$ cat src/rtl/grant_lock_arbiter.sv
// Two-requester grant channel arbiter that holds the channel for the full
// four beats of a multibeat grant. Define GRANT_ARB_ROUND_ROBIN_EN for round-robin, else fixed priority.
module grant_lock_arbiter (
    input  logic         clk,
    input  logic         reset,

    input  logic         io_in_0_valid,
    output logic         io_in_0_ready,
    input  logic [1:0]   io_in_0_bits_addr_beat,
    input  logic [1:0]   io_in_0_bits_client_xact_id,
    input  logic [3:0]   io_in_0_bits_manager_xact_id,
    input  logic         io_in_0_bits_is_builtin_type,
    input  logic [3:0]   io_in_0_bits_g_type,
    input  logic [127:0] io_in_0_bits_data,

    input  logic         io_in_1_valid,
    output logic         io_in_1_ready,
    input  logic [1:0]   io_in_1_bits_addr_beat,
    input  logic [1:0]   io_in_1_bits_client_xact_id,
    input  logic [3:0]   io_in_1_bits_manager_xact_id,
    input  logic         io_in_1_bits_is_builtin_type,
    input  logic [3:0]   io_in_1_bits_g_type,
    input  logic [127:0] io_in_1_bits_data,

    output logic         io_out_valid,
    input  logic         io_out_ready,
    output logic [1:0]   io_out_bits_addr_beat,
    output logic [1:0]   io_out_bits_client_xact_id,
    output logic [3:0]   io_out_bits_manager_xact_id,
    output logic         io_out_bits_is_builtin_type,
    output logic [3:0]   io_out_bits_g_type,
    output logic [127:0] io_out_bits_data,

    output logic         io_chosen,
    output logic         io_locked
);

    typedef enum logic [0:0] {
        ST_IDLE   = 1'b0,
        ST_LOCKED = 1'b1
    } state_t;

    state_t     state_r;
    state_t     state_nxt_s;
    logic [1:0] beat_cnt_r;
    logic [1:0] beat_cnt_nxt_s;
    logic       lock_idx_r;
    logic       lock_idx_nxt_s;
    logic       arb_idx_s;
    logic       chosen_s;
    logic       out_valid_s;
    logic       fire_s;

    // Builtin GrantData (4) and non-builtin Data (1) carry a full cache line.
    function automatic logic is_multibeat(input logic builtin, input logic [3:0] g_type);
        return (builtin && (g_type == 4'h4)) || (!builtin && (g_type == 4'h1));
    endfunction

`ifdef GRANT_ARB_ROUND_ROBIN_EN
    logic last_grant_r;

    // Round-robin winner among valid inputs while unlocked.
    always_comb begin
        arb_idx_s = 1'b0;
        if (io_in_0_valid && io_in_1_valid) begin
            arb_idx_s = ~last_grant_r;
        end else if (io_in_1_valid) begin
            arb_idx_s = 1'b1;
        end else if (io_in_0_valid) begin
            arb_idx_s = 1'b0;
        end else begin
            arb_idx_s = ~last_grant_r;
        end
    end

    // Last-grant history advances only on beats accepted while unlocked.
    always_ff @(posedge clk) begin
        if (reset) begin
            last_grant_r <= 1'b1;
        end else if (fire_s && (state_r == ST_IDLE)) begin
            last_grant_r <= chosen_s;
        end else begin
            last_grant_r <= last_grant_r;
        end
    end
`else
    // Fixed-priority winner while unlocked: input 0 first.
    always_comb begin
        arb_idx_s = 1'b0;
        if (io_in_0_valid) begin
            arb_idx_s = 1'b0;
        end else if (io_in_1_valid) begin
            arb_idx_s = 1'b1;
        end else begin
            arb_idx_s = 1'b0;
        end
    end
`endif

    // Select the driving requester and form the accepted-beat strobe.
    always_comb begin
        chosen_s = 1'b0;
        if (reset) begin
            chosen_s = 1'b0;
        end else if (state_r == ST_LOCKED) begin
            chosen_s = lock_idx_r;
        end else begin
            chosen_s = arb_idx_s;
        end
        out_valid_s = (!reset) && (chosen_s ? io_in_1_valid : io_in_0_valid);
        fire_s      = out_valid_s && io_out_ready;
    end

    // State, beat counter and lock index registers.
    always_ff @(posedge clk) begin
        if (reset) begin
            state_r    <= ST_IDLE;
            beat_cnt_r <= 2'd0;
            lock_idx_r <= 1'b0;
        end else begin
            state_r    <= state_nxt_s;
            beat_cnt_r <= beat_cnt_nxt_s;
            lock_idx_r <= lock_idx_nxt_s;
        end
    end

    // Next-state logic; nothing moves without an accepted output beat.
    always_comb begin
        state_nxt_s    = state_r;
        beat_cnt_nxt_s = beat_cnt_r;
        lock_idx_nxt_s = lock_idx_r;
        case (state_r)
            ST_IDLE: begin
                if (fire_s && is_multibeat(io_out_bits_is_builtin_type, io_out_bits_g_type)) begin
                    state_nxt_s    = ST_LOCKED;
                    beat_cnt_nxt_s = 2'd1;
                    lock_idx_nxt_s = chosen_s;
                end else begin
                    state_nxt_s    = ST_IDLE;
                    beat_cnt_nxt_s = 2'd0;
                end
            end
            ST_LOCKED: begin
                if (fire_s && (beat_cnt_r == 2'd3)) begin
                    state_nxt_s    = ST_IDLE;
                    beat_cnt_nxt_s = 2'd0;
                end else if (fire_s) begin
                    beat_cnt_nxt_s = beat_cnt_r + 2'd1;
                end else begin
                    beat_cnt_nxt_s = beat_cnt_r;
                end
            end
            default: begin
                state_nxt_s    = ST_IDLE;
                beat_cnt_nxt_s = 2'd0;
            end
        endcase
    end

    // Output logic: unregistered flow-through of the chosen requester.
    always_comb begin
        io_out_valid  = out_valid_s;
        io_chosen     = chosen_s;
        io_locked     = (!reset) && (state_r == ST_LOCKED);
        io_in_0_ready = (!reset) && (chosen_s == 1'b0) && io_out_ready;
        io_in_1_ready = (!reset) && (chosen_s == 1'b1) && io_out_ready;
        if (chosen_s) begin
            io_out_bits_addr_beat       = io_in_1_bits_addr_beat;
            io_out_bits_client_xact_id  = io_in_1_bits_client_xact_id;
            io_out_bits_manager_xact_id = io_in_1_bits_manager_xact_id;
            io_out_bits_is_builtin_type = io_in_1_bits_is_builtin_type;
            io_out_bits_g_type          = io_in_1_bits_g_type;
            io_out_bits_data            = io_in_1_bits_data;
        end else begin
            io_out_bits_addr_beat       = io_in_0_bits_addr_beat;
            io_out_bits_client_xact_id  = io_in_0_bits_client_xact_id;
            io_out_bits_manager_xact_id = io_in_0_bits_manager_xact_id;
            io_out_bits_is_builtin_type = io_in_0_bits_is_builtin_type;
            io_out_bits_g_type          = io_in_0_bits_g_type;
            io_out_bits_data            = io_in_0_bits_data;
        end
    end

endmodule
$ cat config.mk
export PLATFORM = asap7
export DESIGN_NAME = grant_lock_arbiter
export DESIGN_NICKNAME = d
export VERILOG_FILES = /design/src/rtl/grant_lock_arbiter.sv
export SDC_FILE = /design/constraint.sdc
export NUM_CORES = 1
export LEC_CHECK = 0
export BUFFER_PORTS_ARGS = -buffer_cell BUFx2_ASAP7_75t_R
export CAP_MARGIN = 0
export CORE_AREA = 1 1 13.8 14
export CORNER = TC
export DETAILED_ROUTE_END_ITERATION = 10
export DIE_AREA = 0 0 14.8 15
export PLACE_DENSITY = 0.6
export RECOVER_POWER = 50
export SLEW_MARGIN = 20
export SYNTH_ARGS = -nofsm -noshare
export SYNTH_HDL_FRONTEND = slang
export SYNTH_SLANG_ARGS = --single-unit
$ cat constraint.sdc
# times in ps, capacitances in fF
create_clock -name clk -period 1035 [get_ports clk]
set_clock_uncertainty 10 [all_clocks]
set_input_delay 310.5 -clock clk [delete_from_list [all_inputs] [get_ports clk]]
set_output_delay 310.5 -clock clk [all_outputs]
set_load 1 [all_outputs]
$ cat asap7_excerpts/config.mk
# Some lines of asap7/config.mk
# The design's config.mk overrides what is set with ?=.
export DONT_USE_CELLS          = *x1p*_ASAP7* *xp*_ASAP7*
export DONT_USE_CELLS          += SDF* ICG*
export IO_PLACER_H             ?= M4
export IO_PLACER_V             ?= M5
export MIN_ROUTING_LAYER       ?= M2
export MIN_CLK_ROUTING_LAYER   ?= M4
export MAX_ROUTING_LAYER       ?= M7
$ cat asap7_excerpts/tech.lef
# Some lines of asap7/lef/asap7_tech_1x_201209.lef
LAYER M2
  TYPE ROUTING ;
  DIRECTION HORIZONTAL ;
  WIDTH 0.018 ;
  PITCH 0.045 0.036 ;
END M2
LAYER M3
  TYPE ROUTING ;
  DIRECTION VERTICAL ;
  PITCH 0.036 ;
  WIDTH 0.018 ;
END M3
LAYER M4
  TYPE ROUTING ;
  DIRECTION HORIZONTAL ;
  PITCH 0.048 ;
  WIDTH 0.024 ;
END M4
LAYER M5
  TYPE ROUTING ;
  DIRECTION VERTICAL ;
  PITCH 0.048 ;
  WIDTH 0.024 ;
END M5
LAYER M6
  TYPE ROUTING ;
  DIRECTION HORIZONTAL ;
  PITCH 0.064 ;
  WIDTH 0.032 ;
END M6
LAYER M7
  TYPE ROUTING ;
  DIRECTION VERTICAL ;
  PITCH 0.064 ;
  WIDTH 0.032 ;
  TYPE ROUTING ;
  DIRECTION VERTICAL ;
END M7
# Some lines of asap7/lef/asap7sc7p5t_28_R_1x_220121a.lef
SITE asap7sc7p5t
  CLASS CORE ;
  SIZE 0.054 BY 0.270 ;
END asap7sc7p5t
$ cat asap7_excerpts/setRC.tcl
# Some lines of asap7/setRC.tcl
# kohm/um and fF/um, for estimates until the routed wires are extracted.
set_layer_rc -layer M2 -resistance 4.62311E-02 -capacitance 1.84542E-01
set_layer_rc -layer M3 -resistance 3.63251E-02 -capacitance 1.53955E-01
set_layer_rc -layer M4 -resistance 2.03083E-02 -capacitance 1.89434E-01
set_layer_rc -layer M5 -resistance 1.93005E-02 -capacitance 1.71593E-01
set_layer_rc -layer M6 -resistance 1.18619E-02 -capacitance 1.76146E-01
set_layer_rc -layer M7 -resistance 1.25311E-02 -capacitance 1.47030E-01
set_wire_rc -signal -resistance 3.23151E-02 -capacitance 1.73323E-01
set_wire_rc -clock -resistance 5.13971E-02 -capacitance 1.44549E-01
$ cat asap7_excerpts/cells.lib
/* Parts of the Liberty data used for synthesis and timing (excerpt, values as in the source).
   Cells: for some kinds of gate, the type with the most total area after synthesis of run 1. Some
   cells of the worst setup path after synthesis of run 1 are included. Some of that path's arcs
   have their delay table, with only the index points near the path's slews and loads. Further
   tables are examples, with their first few index points only. All files have the units and
   conditions of the first. Other cells, attributes and tables are omitted. */
/* asap7/lib/NLDM/asap7sc7p5t_AO_RVT_TT_nldm_211120.lib.gz */
library (asap7sc7p5t_AO_RVT_TT_nldm_211120) {
  delay_model : table_lookup;
  capacitive_load_unit (1,ff);
  leakage_power_unit : "1pW";
  time_unit : "1ps";
  voltage_unit : "1V";
  nom_temperature : 25;
  nom_voltage : 0.7;
  operating_conditions (PVT_0P7V_25C) {
    process : 1;
    temperature : 25;
    voltage : 0.7;
  }
  cell (AO21x1_ASAP7_75t_R) {
    area : 0.08748;
    leakage_power () {
      value : 121.333;
    }
    pin (Y) {
      direction : output;
      function : "(A1 * A2) + (B)";
    }
    pin (A1) {
      direction : input;
      capacitance : 0.556025;
      rise_capacitance : 0.556025;
      fall_capacitance : 0.547479;
    }
    pin (A2) {
      direction : input;
      capacitance : 0.57002;
      rise_capacitance : 0.57002;
      fall_capacitance : 0.56961;
    }
    pin (B) {
      direction : input;
      capacitance : 0.570737;
      rise_capacitance : 0.56451;
      fall_capacitance : 0.570737;
    }
  }
}
/* asap7/lib/NLDM/asap7sc7p5t_INVBUF_RVT_TT_nldm_220122.lib.gz */
library (asap7sc7p5t_INVBUF_RVT_TT_nldm_211120) {
  lu_table_template (delay_template_7x7_x1) {
    variable_1 : input_net_transition;
    variable_2 : total_output_net_capacitance;
  }
  cell (BUFx2_ASAP7_75t_R) {
    area : 0.0729;
    leakage_power () {
      value : 136.426;
    }
    pin (Y) {
      direction : output;
      function : "A";
    }
    pin (A) {
      direction : input;
      capacitance : 0.534279;
      rise_capacitance : 0.534279;
      fall_capacitance : 0.53423;
    }
  }
  cell (INVx5_ASAP7_75t_R) {
    area : 0.10206;
    pin (Y) {
      direction : output;
      function : "!A";
      timing () {
        related_pin : "A";
        timing_sense : negative_unate;
        timing_type : combinational;
        cell_fall (delay_template_7x7_x1) {
          index_1 ("10, 20");
          index_2 ("5.76, 11.52, 23.04");
          values ( \
            "9.04748, 12.8291, 20.3205", \
            "11.9048, 16.3926, 24.0205" \
          );
        }
      }
    }
    pin (A) {
      direction : input;
      capacitance : 2.90749;
      rise_capacitance : 2.90695;
      fall_capacitance : 2.90749;
    }
  }
}
/* asap7/lib/NLDM/asap7sc7p5t_OA_RVT_TT_nldm_211120.lib.gz */
library (asap7sc7p5t_OA_RVT_TT_nldm_211120) {
  lu_table_template (delay_template_7x7_x1) {
    variable_1 : input_net_transition;
    variable_2 : total_output_net_capacitance;
  }
  cell (OA31x2_ASAP7_75t_R) {
    area : 0.2187;
    pin (Y) {
      direction : output;
      function : "(A1 * B1) + (A2 * B1) + (A3 * B1)";
      timing () {
        related_pin : "A3";
        timing_sense : positive_unate;
        timing_type : combinational;
        cell_rise (delay_template_7x7_x1) {
          index_1 ("10, 20");
          index_2 ("1.44, 2.88, 5.76, 11.52");
          values ( \
            "26.418, 30.3392, 36.9512, 48.9353", \
            "29.3961, 33.2785, 39.8913, 51.8587" \
          );
        }
      }
    }
    pin (A1) {
      direction : input;
      capacitance : 0.881756;
      rise_capacitance : 0.865563;
      fall_capacitance : 0.881756;
    }
    pin (A2) {
      direction : input;
      capacitance : 0.886317;
      rise_capacitance : 0.871746;
      fall_capacitance : 0.886317;
    }
    pin (A3) {
      direction : input;
      capacitance : 1.06364;
      rise_capacitance : 1.06364;
      fall_capacitance : 1.06217;
    }
    pin (B1) {
      direction : input;
      capacitance : 0.5018;
      rise_capacitance : 0.5018;
      fall_capacitance : 0.494049;
    }
  }
}
/* asap7/lib/NLDM/asap7sc7p5t_SIMPLE_RVT_TT_nldm_211120.lib.gz */
library (asap7sc7p5t_SIMPLE_RVT_TT_nldm_211120) {
  lu_table_template (delay_template_7x7_x1) {
    variable_1 : input_net_transition;
    variable_2 : total_output_net_capacitance;
  }
  power_lut_template (power_template_7x7_x1) {
    variable_1 : input_transition_time;
    variable_2 : total_output_net_capacitance;
  }
  cell (AND2x2_ASAP7_75t_R) {
    area : 0.08748;
    leakage_power () {
      value : 149.786;
    }
    pin (Y) {
      direction : output;
      function : "(A * B)";
      timing () {
        related_pin : "B";
        timing_sense : positive_unate;
        timing_type : combinational;
        cell_fall (delay_template_7x7_x1) {
          index_1 ("10, 20, 40");
          index_2 ("1.44, 2.88");
          values ( \
            "20.6979, 23.8095", \
            "24.3725, 27.4639", \
            "30.8326, 34.0313" \
          );
        }
      }
      internal_power () {
        related_pin : "B";
        rise_power (power_template_7x7_x1) {
          index_1 ("5, 10");
          index_2 ("1.44, 2.88, 5.76");
          values ( \
            "0.175097, 0.183024, 0.191141", \
            "0.171715, 0.179555, 0.187858" \
          );
        }
      }
    }
    pin (A) {
      direction : input;
      capacitance : 0.483326;
      rise_capacitance : 0.483326;
      fall_capacitance : 0.470103;
    }
    pin (B) {
      direction : input;
      capacitance : 0.526322;
      rise_capacitance : 0.526025;
      fall_capacitance : 0.526322;
    }
  }
  cell (OR2x2_ASAP7_75t_R) {
    area : 0.08748;
    pin (Y) {
      direction : output;
      function : "(A) + (B)";
      timing () {
        related_pin : "B";
        timing_sense : positive_unate;
        timing_type : combinational;
        cell_rise (delay_template_7x7_x1) {
          index_1 ("10, 20, 40, 80");
          index_2 ("1.44, 2.88, 5.76");
          values ( \
            "19.582, 23.0386, 29.118", \
            "22.9323, 26.2979, 32.3602", \
            "28.5069, 31.9444, 38.0688", \
            "36.1369, 39.7059, 45.89" \
          );
        }
      }
    }
    pin (A) {
      direction : input;
      capacitance : 0.506717;
      rise_capacitance : 0.495458;
      fall_capacitance : 0.506717;
    }
    pin (B) {
      direction : input;
      capacitance : 0.520764;
      rise_capacitance : 0.520764;
      fall_capacitance : 0.519559;
    }
  }
}
; The excerpt's cells in the synthesized netlist of run 1
[synth_cell_usage]
columns = cell_type, count, area_um2
row1 = AND2x2, 142, 12.422
row2 = AO21x1, 133, 11.635
row3 = BUFx2, 23, 1.677
row4 = OA31x2, 1, 0.219
row5 = OR2x2, 2, 0.175
row6 = INVx5, 1, 0.102
row7 = types not in the excerpt (21), 60, 6.823
row8 = all cells, 362, 33.053

; Slew, load and delay along the worst setup path after synthesis of run 1
; No wires, ideal clock.
[synth_launch]
path_kind = input-to-output
input_arrival_ps = 310.5
[synth_path_arcs]
columns = cell_type, arc, edges, input_transition_ps, fanout, output_load_fF, cell_delay_ps
row1 = INVx1, A->Y, fall->rise, 0.0, 2, 1.55, 8.5
row2 = OA31x2, A3->Y, rise->rise, 15.3, 6, 3.71, 33.8
row3 = OR2x2, B->Y, rise->rise, 23.2, 1, 1.20, 23.3
row4 = BUFx6f, A->Y, rise->rise, 10.2, 7, 6.11, 19.2
row5 = INVx5, A->Y, rise->fall, 13.3, 10, 7.27, 11.0
row6 = BUFx12f, A->Y, fall->fall, 13.0, 10, 8.71, 20.4
row7 = BUFx4f, A->Y, fall->fall, 10.5, 10, 5.26, 22.0
row8 = AND2x2, B->Y, fall->fall, 13.5, 1, 0.57, 20.1
row9 = AO21x2, B->Y, fall->fall, 7.2, 1, 1.00, 24.9
[synth_path_end]
t_arrival_ps = 493.6
required_ps = 714.5
path_slack_ps = 220.9

==> flow_summary.toml, run 1 <==
[outcome]
status = "finished clean"

[yosys]
yosys.area.top_type = "AND2x2"
synth_area_sq_um = 33.1
syn_nets = 649
ys.flop_type = "DFFHQNx1"
synth.most_common_cell = "AND2x2"
yosys_warnings = 1
syn_inst = 362
syn_area_per_cell_sq_um = 0.0913
async_flop_share_pct = 0
synth_seq_cells = 4
synth.top_cell.area_share_pct = 37.6
synthTopCellsByArea = "AND2x2 (38%), AO21x1 (35%), BUFx2 (5.1%), DFFHQNx1 (3.5%), AO21x2 (3.4%)"
ys_seq_area_share_pct = 3.53
synth_commonest_cells = "AND2x2 (142), AO21x1 (133), BUFx2 (23)"
synth_cell_types = 27

[cts]
cts_resized = 0
cts_tree = "done"
cts.sinks = 4
clock_path_buffers = 2
htree_levels = 1
cts_buffers = 3
cts_setup_buffers = 0
clk_latency_ps = 44
clockRootBuffer = "BUFx4"
cts.clk_slew.worst_paths_ps = 10
cts_hold_buf = 0

[global_routing]
grt_max_degree = 142
globalRoutem3Util_pct = 15.5
grt_pass1_wl_um = 2550
use_m2_pct = 15.4
busiest_layer = "M3"
grt_remaining_overflow = 0
grtUsageTotal_pct = 8.96
m4_usage_pct = 9.05
first_global_vias = 4919

[critical_path]
cp_data_arrival_time_ps = 627
cp.required_ps = 715
critPathSlowestCell = "BUFx3"
end_kind = "primary output"
cp_cell_sequence = "BUFx2, INVx1, OA31x2, OR2x2, INVx5, BUFx3, AND2x2, AO21x1, BUFx2"
crit_type = "in -> out"
path_max_fanout = 84
r2r_cells = 7
cp_slowest_stage_delay_ps = 64
r2r_start = "lock_idx_r"
cp_common_cell = "BUFx2"
r2r-end = "lock_idx_r"
rrSetupSlack_ps = 720
crit_family = "buffers and inverters"
start_kind = "input port"
crit_buf_inv = 5

[timing]
period_needed_ps = 947
slew_violations = 0
final_hold_viol_count = 0
fin_crit_sh_pct = 91.5
fmax_mhz = 1060
worstMarginPinSlew_ps = 207
setup_tns_ps = 0
setup_viol = 0
rsz0062_at_grt = "false"
max_slew_margin_pct = 35.2

[routing]
post_drt_via_cell_ratio = 5.83
route.detailed.drc = 0
wl_per_cell_um = 2.05
antenna_left = 0
drtPass1Iterations = 4
vias = 5037
first_iter_violations = 64
detail_route.wirelength_um = 1780

[layout]
syn_to_final_growth_pct = 97.2
finalNonFillerCells = 864
diodes = 0
layout-drive-gt1-share_pct = 78.3
fillers = 854
fin_nets = 1059
utilization_pct = 40.3

[flow_run]
cap_violations = 0

[placed_design]
dpl.cell_count = 861
hpwl_um = 1570
portBuffers = 432
place_congestion = 0.589

[floorplan]
design.core.area_sq_um = 162
start_util_pct = 20.4
rows = 47
ioPinCount = 433
die_y_um = 15
die_w_um = 14.8
die_area_sq_um = 222

[power_and_ir_drop]
p_leak_nw = 63.5
vdd_drop_max_mv = 0.428
p_per_area_nw_per_um2 = 1090

[min_path]
holdPathEnd = "beat_cnt_r[1]"
holdCritPathClass = "reg -> reg"
hp-start = "beat_cnt_r[1]"
min_path_cells = 2
## flip-flops by register name, indices dropped and copies added, names as in the netlist
signal      cells
state_r         1
beat_cnt_r      2
lock_idx_r      1
## layout make-up
type	count	area [sq um]	share of cell area [%]
inverter	9	0.467	0.716
timing repair buffer	437	32.0	49.0
sequential	4	1.17	1.79
multi-input combinational	317	28.5	43.8
tap	94	2.74	4.20
clock buffer	3	0.306	0.470
## where the power goes
group | switching (mW) | internal, mW
combinational | 0.0215 | 0.0380
sequential | 0.0000965 | 0.00476
clock | 0.00183 | 0.00514
## how the worst max path moves through the flow
stage	start	to	slack (ps)	cells after the start
after floorplan	io_in_1_valid	io_out_bits_data[64]	221	9
after global placement	io_in_1_valid	io_out_bits_data[25]	133	9
after detailed placement	io_in_1_valid	io_out_bits_data[123]	134	9
after CTS	io_in_1_valid	io_out_bits_data[123]	134	9
after global routing	io_in_1_valid	io_out_bits_manager_xact_id[1]	89	9
final	io_in_1_valid	io_out_bits_data[13]	88	9
## kinds of logic after synthesis
group	after synthesis	share of synthesized area, %
AO/OA/AOI/OAI	157	43.7
flip-flops	4	3.53
AND/OR/NAND/NOR	160	42.7
buffers and inverters	41	10.1
## tightest hold or removal path, delay by kind of cell (launching register included)
kind,cells,cell delay (ps)
AO/OA/AOI/OAI,1,9
flip-flops,1,51
AND/OR/NAND/NOR,1,16
## cells in the final DEF, fill, tap and decap left out, types with 4 or more instances in the layout
| master | count |
|---|---|
| AND3x1 | 4 |
| BUFx2 | 434 |
| AND2x2 | 142 |
| INVx1 | 7 |
| NOR2x1 | 4 |
| AO21x1 | 133 |
| AO21x2 | 11 |
| DFFHQNx1 | 4 |
| OA21x2 | 4 |
## through the flow
step                instance area [sq um]  power [mW]  setup WS [ps]  hold slack [ps]
floorplan                            33.1      0.0308            221             53.7
CTS                                  65.2      0.0719            134             55.8
finish                               65.2      0.0714           87.8             55.2
detailed placement                   64.9      0.0648            134             55.4
global route                         65.2      0.0745           88.9             57.7
global placement                     64.9      0.0650            133             54.8
## layer usage
layer | vias up | wire, um
M7 | - | 0
M1 | 2038 | -
M2 | 2309 | 501
M5 | 0 | 163
M3 | 523 | 668
M6 | 0 | 0
M4 | 167 | 441
(Power assumes the default switching activity.)
==> inputs of run 2 (changes only) <==
Settings changed: BUFFER_PORTS_ARGS -buffer_cell BUFx2_ASAP7_75t_R to -buffer_cell BUFx4_ASAP7_75t_R, CTS_CLUSTER_DIAMETER from default to 40, SLEW_MARGIN 20 to 10.
==> run 2 against run 1 <==
Against the previous run:
- fmax fell by 1.6%
- global-route usage rose by 1.3 points
- cell count fell by 0.23%
- non-clock buffer count fell by 2
- first-iteration DRC count rose by 11%
- cell area rose by 19%
- sequential power barely moved
- clock-buffer cell count did not move
- hold slack improved by 1.1 ps
- flip-flop and latch count did not move
- largest power group unchanged
==> flow_summary.toml, run 2 (synthesis gave the netlist of run 1 again) <==
[timing]
rsz0062_at_grt = "false"
final_hold_viol_count = 0
slew_violations = 0
setup_viol = 0
max_slew_margin_pct = 26.1
worstMarginPinSlew_ps = 237
fin_crit_sh_pct = 93.0
setup_slack_ps = 72.4
fmax_mhz = 1040
period_needed_ps = 963
setup_tns_ps = 0

[flow_run]
cap_violations = 0

[layout]
top_register = "beat_cnt_r"
syn_to_final_growth_pct = 135
final_cell_mix = "BUFx4 (434), AND2x2 (142), AO21x1 (133), AO21x2 (11), INVx1 (7)"
final_common_cell = "BUFx4"
diodes = 0
fillers = 872
layout-drive-gt1-share_pct = 78.3
reg_top3 = "beat_cnt_r x2, lock_idx_r x1, state_r x1"
fin_nets = 1057
largest_register_ffs = 2

[critical_path]
critPathSlowestCell = "BUFx2"
r2r_cells = 8
r2r_start = "lock_idx_r"
cp_common_cell = "BUFx4"
cp_cell_sequence = "BUFx4, INVx1, OA31x2, OR2x2, INVx5, BUFx2, AND2x2, AO21x1, BUFx4"
r2r-end = "lock_idx_r"
cp_slowest_stage_delay_ps = 77
cp_data_arrival_time_ps = 642
crit_family = "buffers and inverters"
rrSetupSlack_ps = 615
end_kind = "primary output"
path_max_fanout = 68
path_depth = 9
crit_type = "in -> out"
crit_buf_inv = 5
cp.required_ps = 715
start_kind = "input port"

[global_routing]
first_global_vias = 5156
grt_max_degree = 142
grt_remaining_overflow = 0
use_m2_pct = 16.7
busiest_layer = "M3"
grt_pass1_wl_um = 2820
m4_usage_pct = 10.6
globalRoutem3Util_pct = 17.5
grtUsageTotal_pct = 10.2

[cts]
clock_path_buffers = 2
clockRootBuffer = "BUFx4"
htree_levels = 1
cts_hold_buf = 0
cts.sinks = 4
cts_tree = "done"
cts.clk_slew.worst_paths_ps = 10
cts_resized = 0
cts_setup_buffers = 0
clk_latency_ps = 44
cts_buffers = 3

[floorplan]
die_y_um = 15
ioPinCount = 433
rows = 47
die_w_um = 14.8
die_area_sq_um = 222
design.core.area_sq_um = 162
start_util_pct = 20.4

[routing]
detail_route.wirelength_um = 2000
post_drt_via_cell_ratio = 5.85
vias = 5045
wl_per_cell_um = 2.31
route.detailed.drc = 0
drtPass1Iterations = 4
antenna_left = 0
first_iter_violations = 71

[power_and_ir_drop]
vdd_drop_max_mv = 0.276
p_leak_nw = 85.6
p_per_area_nw_per_um2 = 1160

[min_path]
holdPathEnd = "beat_cnt_r[1]"
min_path_cells = 2
hp-start = "beat_cnt_r[1]"
holdCritPathClass = "reg -> reg"

[outcome]
status = "finished clean"

[placed_design]
hpwl_um = 1790
place_ws_ps = 118
place_congestion = 0.619
portBuffers = 432
-- run 2: changes by cell type in the layout (fill, tap and decap cells not counted), sizes merged --
cell,change
BUF,-2
-- run 2: final cells by class --
type                            instances  area, sq um  area share (%)
Multi-Input combinational cell        317         28.5            36.8
Timing Repair Buffer                  435         44.4            57.2
Tap cell                               94         2.74            3.53
Sequential cell                         4         1.17            1.50
Clock buffer                            3        0.306           0.394
Inverter                                9        0.467           0.601
-- run 2: worst max path at each step --
| stage | end | startpoint |
|---|---|---|
| after floorplan | io_out_bits_data[64] | io_in_1_valid |
| after global placement | io_out_bits_data[51] | io_in_1_valid |
| after detailed placement | io_out_bits_data[51] | io_in_1_valid |
| after CTS | io_out_bits_data[51] | io_in_1_valid |
| after global routing | io_out_bits_data[123] | io_in_1_valid |
| final | io_out_bits_data[126] | io_in_1_valid |
-- run 2: per-stage QoR --
step	instances	area (sq um)	utilization [%]	hold WS (ps)	power (mW)
final	862	77.7	48.0	56.4	0.0904
after global routing	862	77.7	48.0	57.5	0.0939
after CTS	862	77.8	48.1	56.6	0.0913
after detailed placement	859	77.4	47.9	56.2	0.0842
after global placement	859	77.4	47.9	55.1	0.0840
after floorplan	362	33.1	-	53.7	0.0308
-- run 2: where the power goes --
| group | total (mW) | internal, mW | switching [mW] |
|---|---|---|---|
| combinational | 0.0786 | 0.0567 | 0.0218 |
| sequential | 0.00486 | 0.00476 | 0.0000960 |
| clock | 0.00696 | 0.00514 | 0.00182 |
| total | 0.0904 | 0.0666 | 0.0237 |
-- run 2: metal layers --
layer | wire, um | share of wire (%)
M3 | 761 | 38
M5 | 214 | 11
M6 | 0 | 0
M4 | 474 | 24
M7 | 0 | 0
M2 | 544 | 27
-- run 2: worst reg2reg max path, stage delays in order, from the launching register on --
cell	delay (ps)
DFFHQNx1	63
OR2x2	32
OA31x2	35
OR2x2	35
INVx5	35
BUFx2	88
OA21x2	62
AND4x1	32
AO21x2	17
==> inputs of run 3 (changes only) <==
Settings changed: ABC_AREA from default to 1, CAP_MARGIN 0 to 10, CORE_AREA 1 1 13.8 14 to 1 1 14 14.2, DIE_AREA 0 0 14.8 15 to 0 0 15 15.2.
==> run 3 against run 2 <==
Against the previous run:
- via count is 2.5% higher
- synthesized cell count is 4.7% higher
- setup slack better by 21 ps
- critical endpoint is now io_out_bits_data[27]
- cell area is 2.7% higher
- core utilization is 0.53 points lower
- register-to-register slack better by 48 ps
- critical path depth is 3 lower
- fmax is 2.3% higher
- routed wire length is 3.8% higher
- synthesized area is 5.2% higher
==> flow_summary.toml, run 3 <==
[layout]
diodes = 0
finalNonFillerCells = 882
layout-drive-gt1-share_pct = 74.8
largest_register_ffs = 2
syn_to_final_growth_pct = 129
final_cell_mix = "BUFx4 (434), AND2x2 (139), AO21x1 (137), INVx1 (15), NAND2x1 (14)"
seq_area_sq_um = 1.17
top_register = "beat_cnt_r"
fillers = 928
reg_top3 = "beat_cnt_r x2, lock_idx_r x1, state_r x1"
final_common_cell = "BUFx4"
final_area_sq_um = 79.8
multi_input_area_sq_um = 30.2
fin_nets = 1075
utilization_pct = 47.5

[routing]
post_drt_via_cell_ratio = 5.86
drtPass1Iterations = 2
detail_route.wirelength_um = 2070
vias = 5172
antenna_left = 0
first_iter_violations = 75
route.detailed.drc = 0
wl_per_cell_um = 2.35

[yosys]
synthTopCellsByArea = "AND2x2 (35%), AO21x1 (34%), BUFx2 (5.7%), OAI21x1 (4.0%), DFFHQNx1 (3.4%)"
ys_seq_area_share_pct = 3.35
synth_seq_cells = 4
syn_inst = 379
synth.top_cell.area_share_pct = 35.0
syn_nets = 666
ys.flop_type = "DFFHQNx1"
synth_area_sq_um = 34.8
synth_commonest_cells = "AND2x2 (139), AO21x1 (137), BUFx2 (27)"
synth.most_common_cell = "AND2x2"
async_flop_share_pct = 0
synth_cell_types = 19
yosys_warnings = 1
syn_area_per_cell_sq_um = 0.0917
yosys.area.top_type = "AND2x2"

[min_path]
holdPathEnd = "beat_cnt_r[1]"
holdCritPathClass = "reg -> reg"
min_path_cells = 1
hp-start = "beat_cnt_r[1]"

[timing]
max_slew_margin_pct = 16.5
final_hold_viol_count = 0
fin_crit_sh_pct = 91.0
fmax_mhz = 1060
setup_viol = 0
rsz0062_at_grt = "false"
slew_violations = 0
period_needed_ps = 941
setup_slack_ps = 93.6
holdWs_ps = 46.9
setup_tns_ps = 0
worstMarginPinSlew_ps = 267

[floorplan]
rows = 48
die_y_um = 15.2
die_area_sq_um = 228
design.core.area_sq_um = 168
ioPinCount = 433
die_w_um = 15
start_util_pct = 20.7

[placed_design]
place_congestion = 0.577
placed_area_sq_um = 79.8
place_ws_ps = 141
hpwl_um = 1830
portBuffers = 432
dpl.cell_count = 879

[power_and_ir_drop]
vdd_drop_max_mv = 0.320
intPower_mw = 0.0658
p_per_area_nw_per_um2 = 1140
pwr-share-comb_pct = 87.0
total_power_mw = 0.0912
power_frac_seq_pct = 5.2
p_switching_mw = 0.0252
p_clk_share_pct = 7.8
netSwitchingFraction_pct = 27.7
p_leak_nw = 86.4

[critical_path]
r2r_start = "state_r"
rrSetupSlack_ps = 664
startpoint = "reset"
cp_data_arrival_time_ps = 621
path_max_fanout = 147
cp.required_ps = 715
start_kind = "input port"
r2r_cells = 11
crit_type = "in -> out"
r2r-end = "lock_idx_r"
end_kind = "primary output"

[cts]
cts_hold_buf = 0
cts_tree = "done"
cts_setup_buffers = 0
htree_levels = 1
clock_path_buffers = 2
cts_resized = 0
clk_latency_ps = 44
cts.clk_slew.worst_paths_ps = 11
clockRootBuffer = "BUFx4"
cts_buffers = 3
cts.sinks = 4

[flow_run]
cap_violations = 0

[global_routing]
grt_max_degree = 148
grt_remaining_overflow = 0
grtUsageTotal_pct = 10.5
first_global_vias = 5413
grt_pass1_wl_um = 3000

[outcome]
status = "finished clean"
run 3: kinds of logic (layout without fill, tap and decap cells):
kind of cell | Yosys count | in the layout | share of synthesized area, %
buffers and inverters | 49 | 456 | 9.31
AND/OR/NAND/NOR | 171 | 171 | 46.8
AO/OA/AOI/OAI | 155 | 155 | 40.5
flip-flops | 4 | 4 | 3.35
run 3: how the worst max path moves through the flow:
stage,to,slack (ps),cells after the start
floorplan,io_out_bits_data[100],234,8
global placement,io_out_bits_data[66],143,8
detailed placement,io_out_bits_data[66],141,8
CTS,io_out_bits_data[31],140,8
global route,io_out_bits_data[35],92,6
finish,io_out_bits_data[27],94,6
run 3: power groups by stage:
| stage | clock network [mW] | registers (mW) | logic [mW] |
|---|---|---|---|
| floorplan | 0 | 0.00484 | 0.0265 |
| global placement | 0 | 0.00484 | 0.0797 |
| detailed placement | 0 | 0.00484 | 0.0800 |
| CTS | 0.00722 | 0.00473 | 0.0802 |
| global route | 0.00752 | 0.00473 | 0.0824 |
| finish | 0.00715 | 0.00473 | 0.0793 |
run 3: critical path, stage by stage:
cell	delay, ps
BUFx2	41
AOI21x1	30
BUFx6f	58
AND2x2	60
AO21x1	23
BUFx4	27
run 3: metal layers:
layer	up-vias	track usage [%]	routed length, um
M7	-	0	0
M1	2063	-	-
M6	0	0	0
M3	509	18.6	811
M2	2321	17.8	591
M4	279	7.68	340
M5	0	8.12	328
run 3: cell type report:
| type | instances | area share [%] |
|---|---|---|
| Clock buffer | 3 | 0.384 |
| Inverter | 17 | 1.01 |
| Tap cell | 96 | 3.51 |
| Sequential cell | 4 | 1.46 |
| Timing Repair Buffer | 436 | 55.8 |
| Multi-Input combinational cell | 326 | 37.9 |
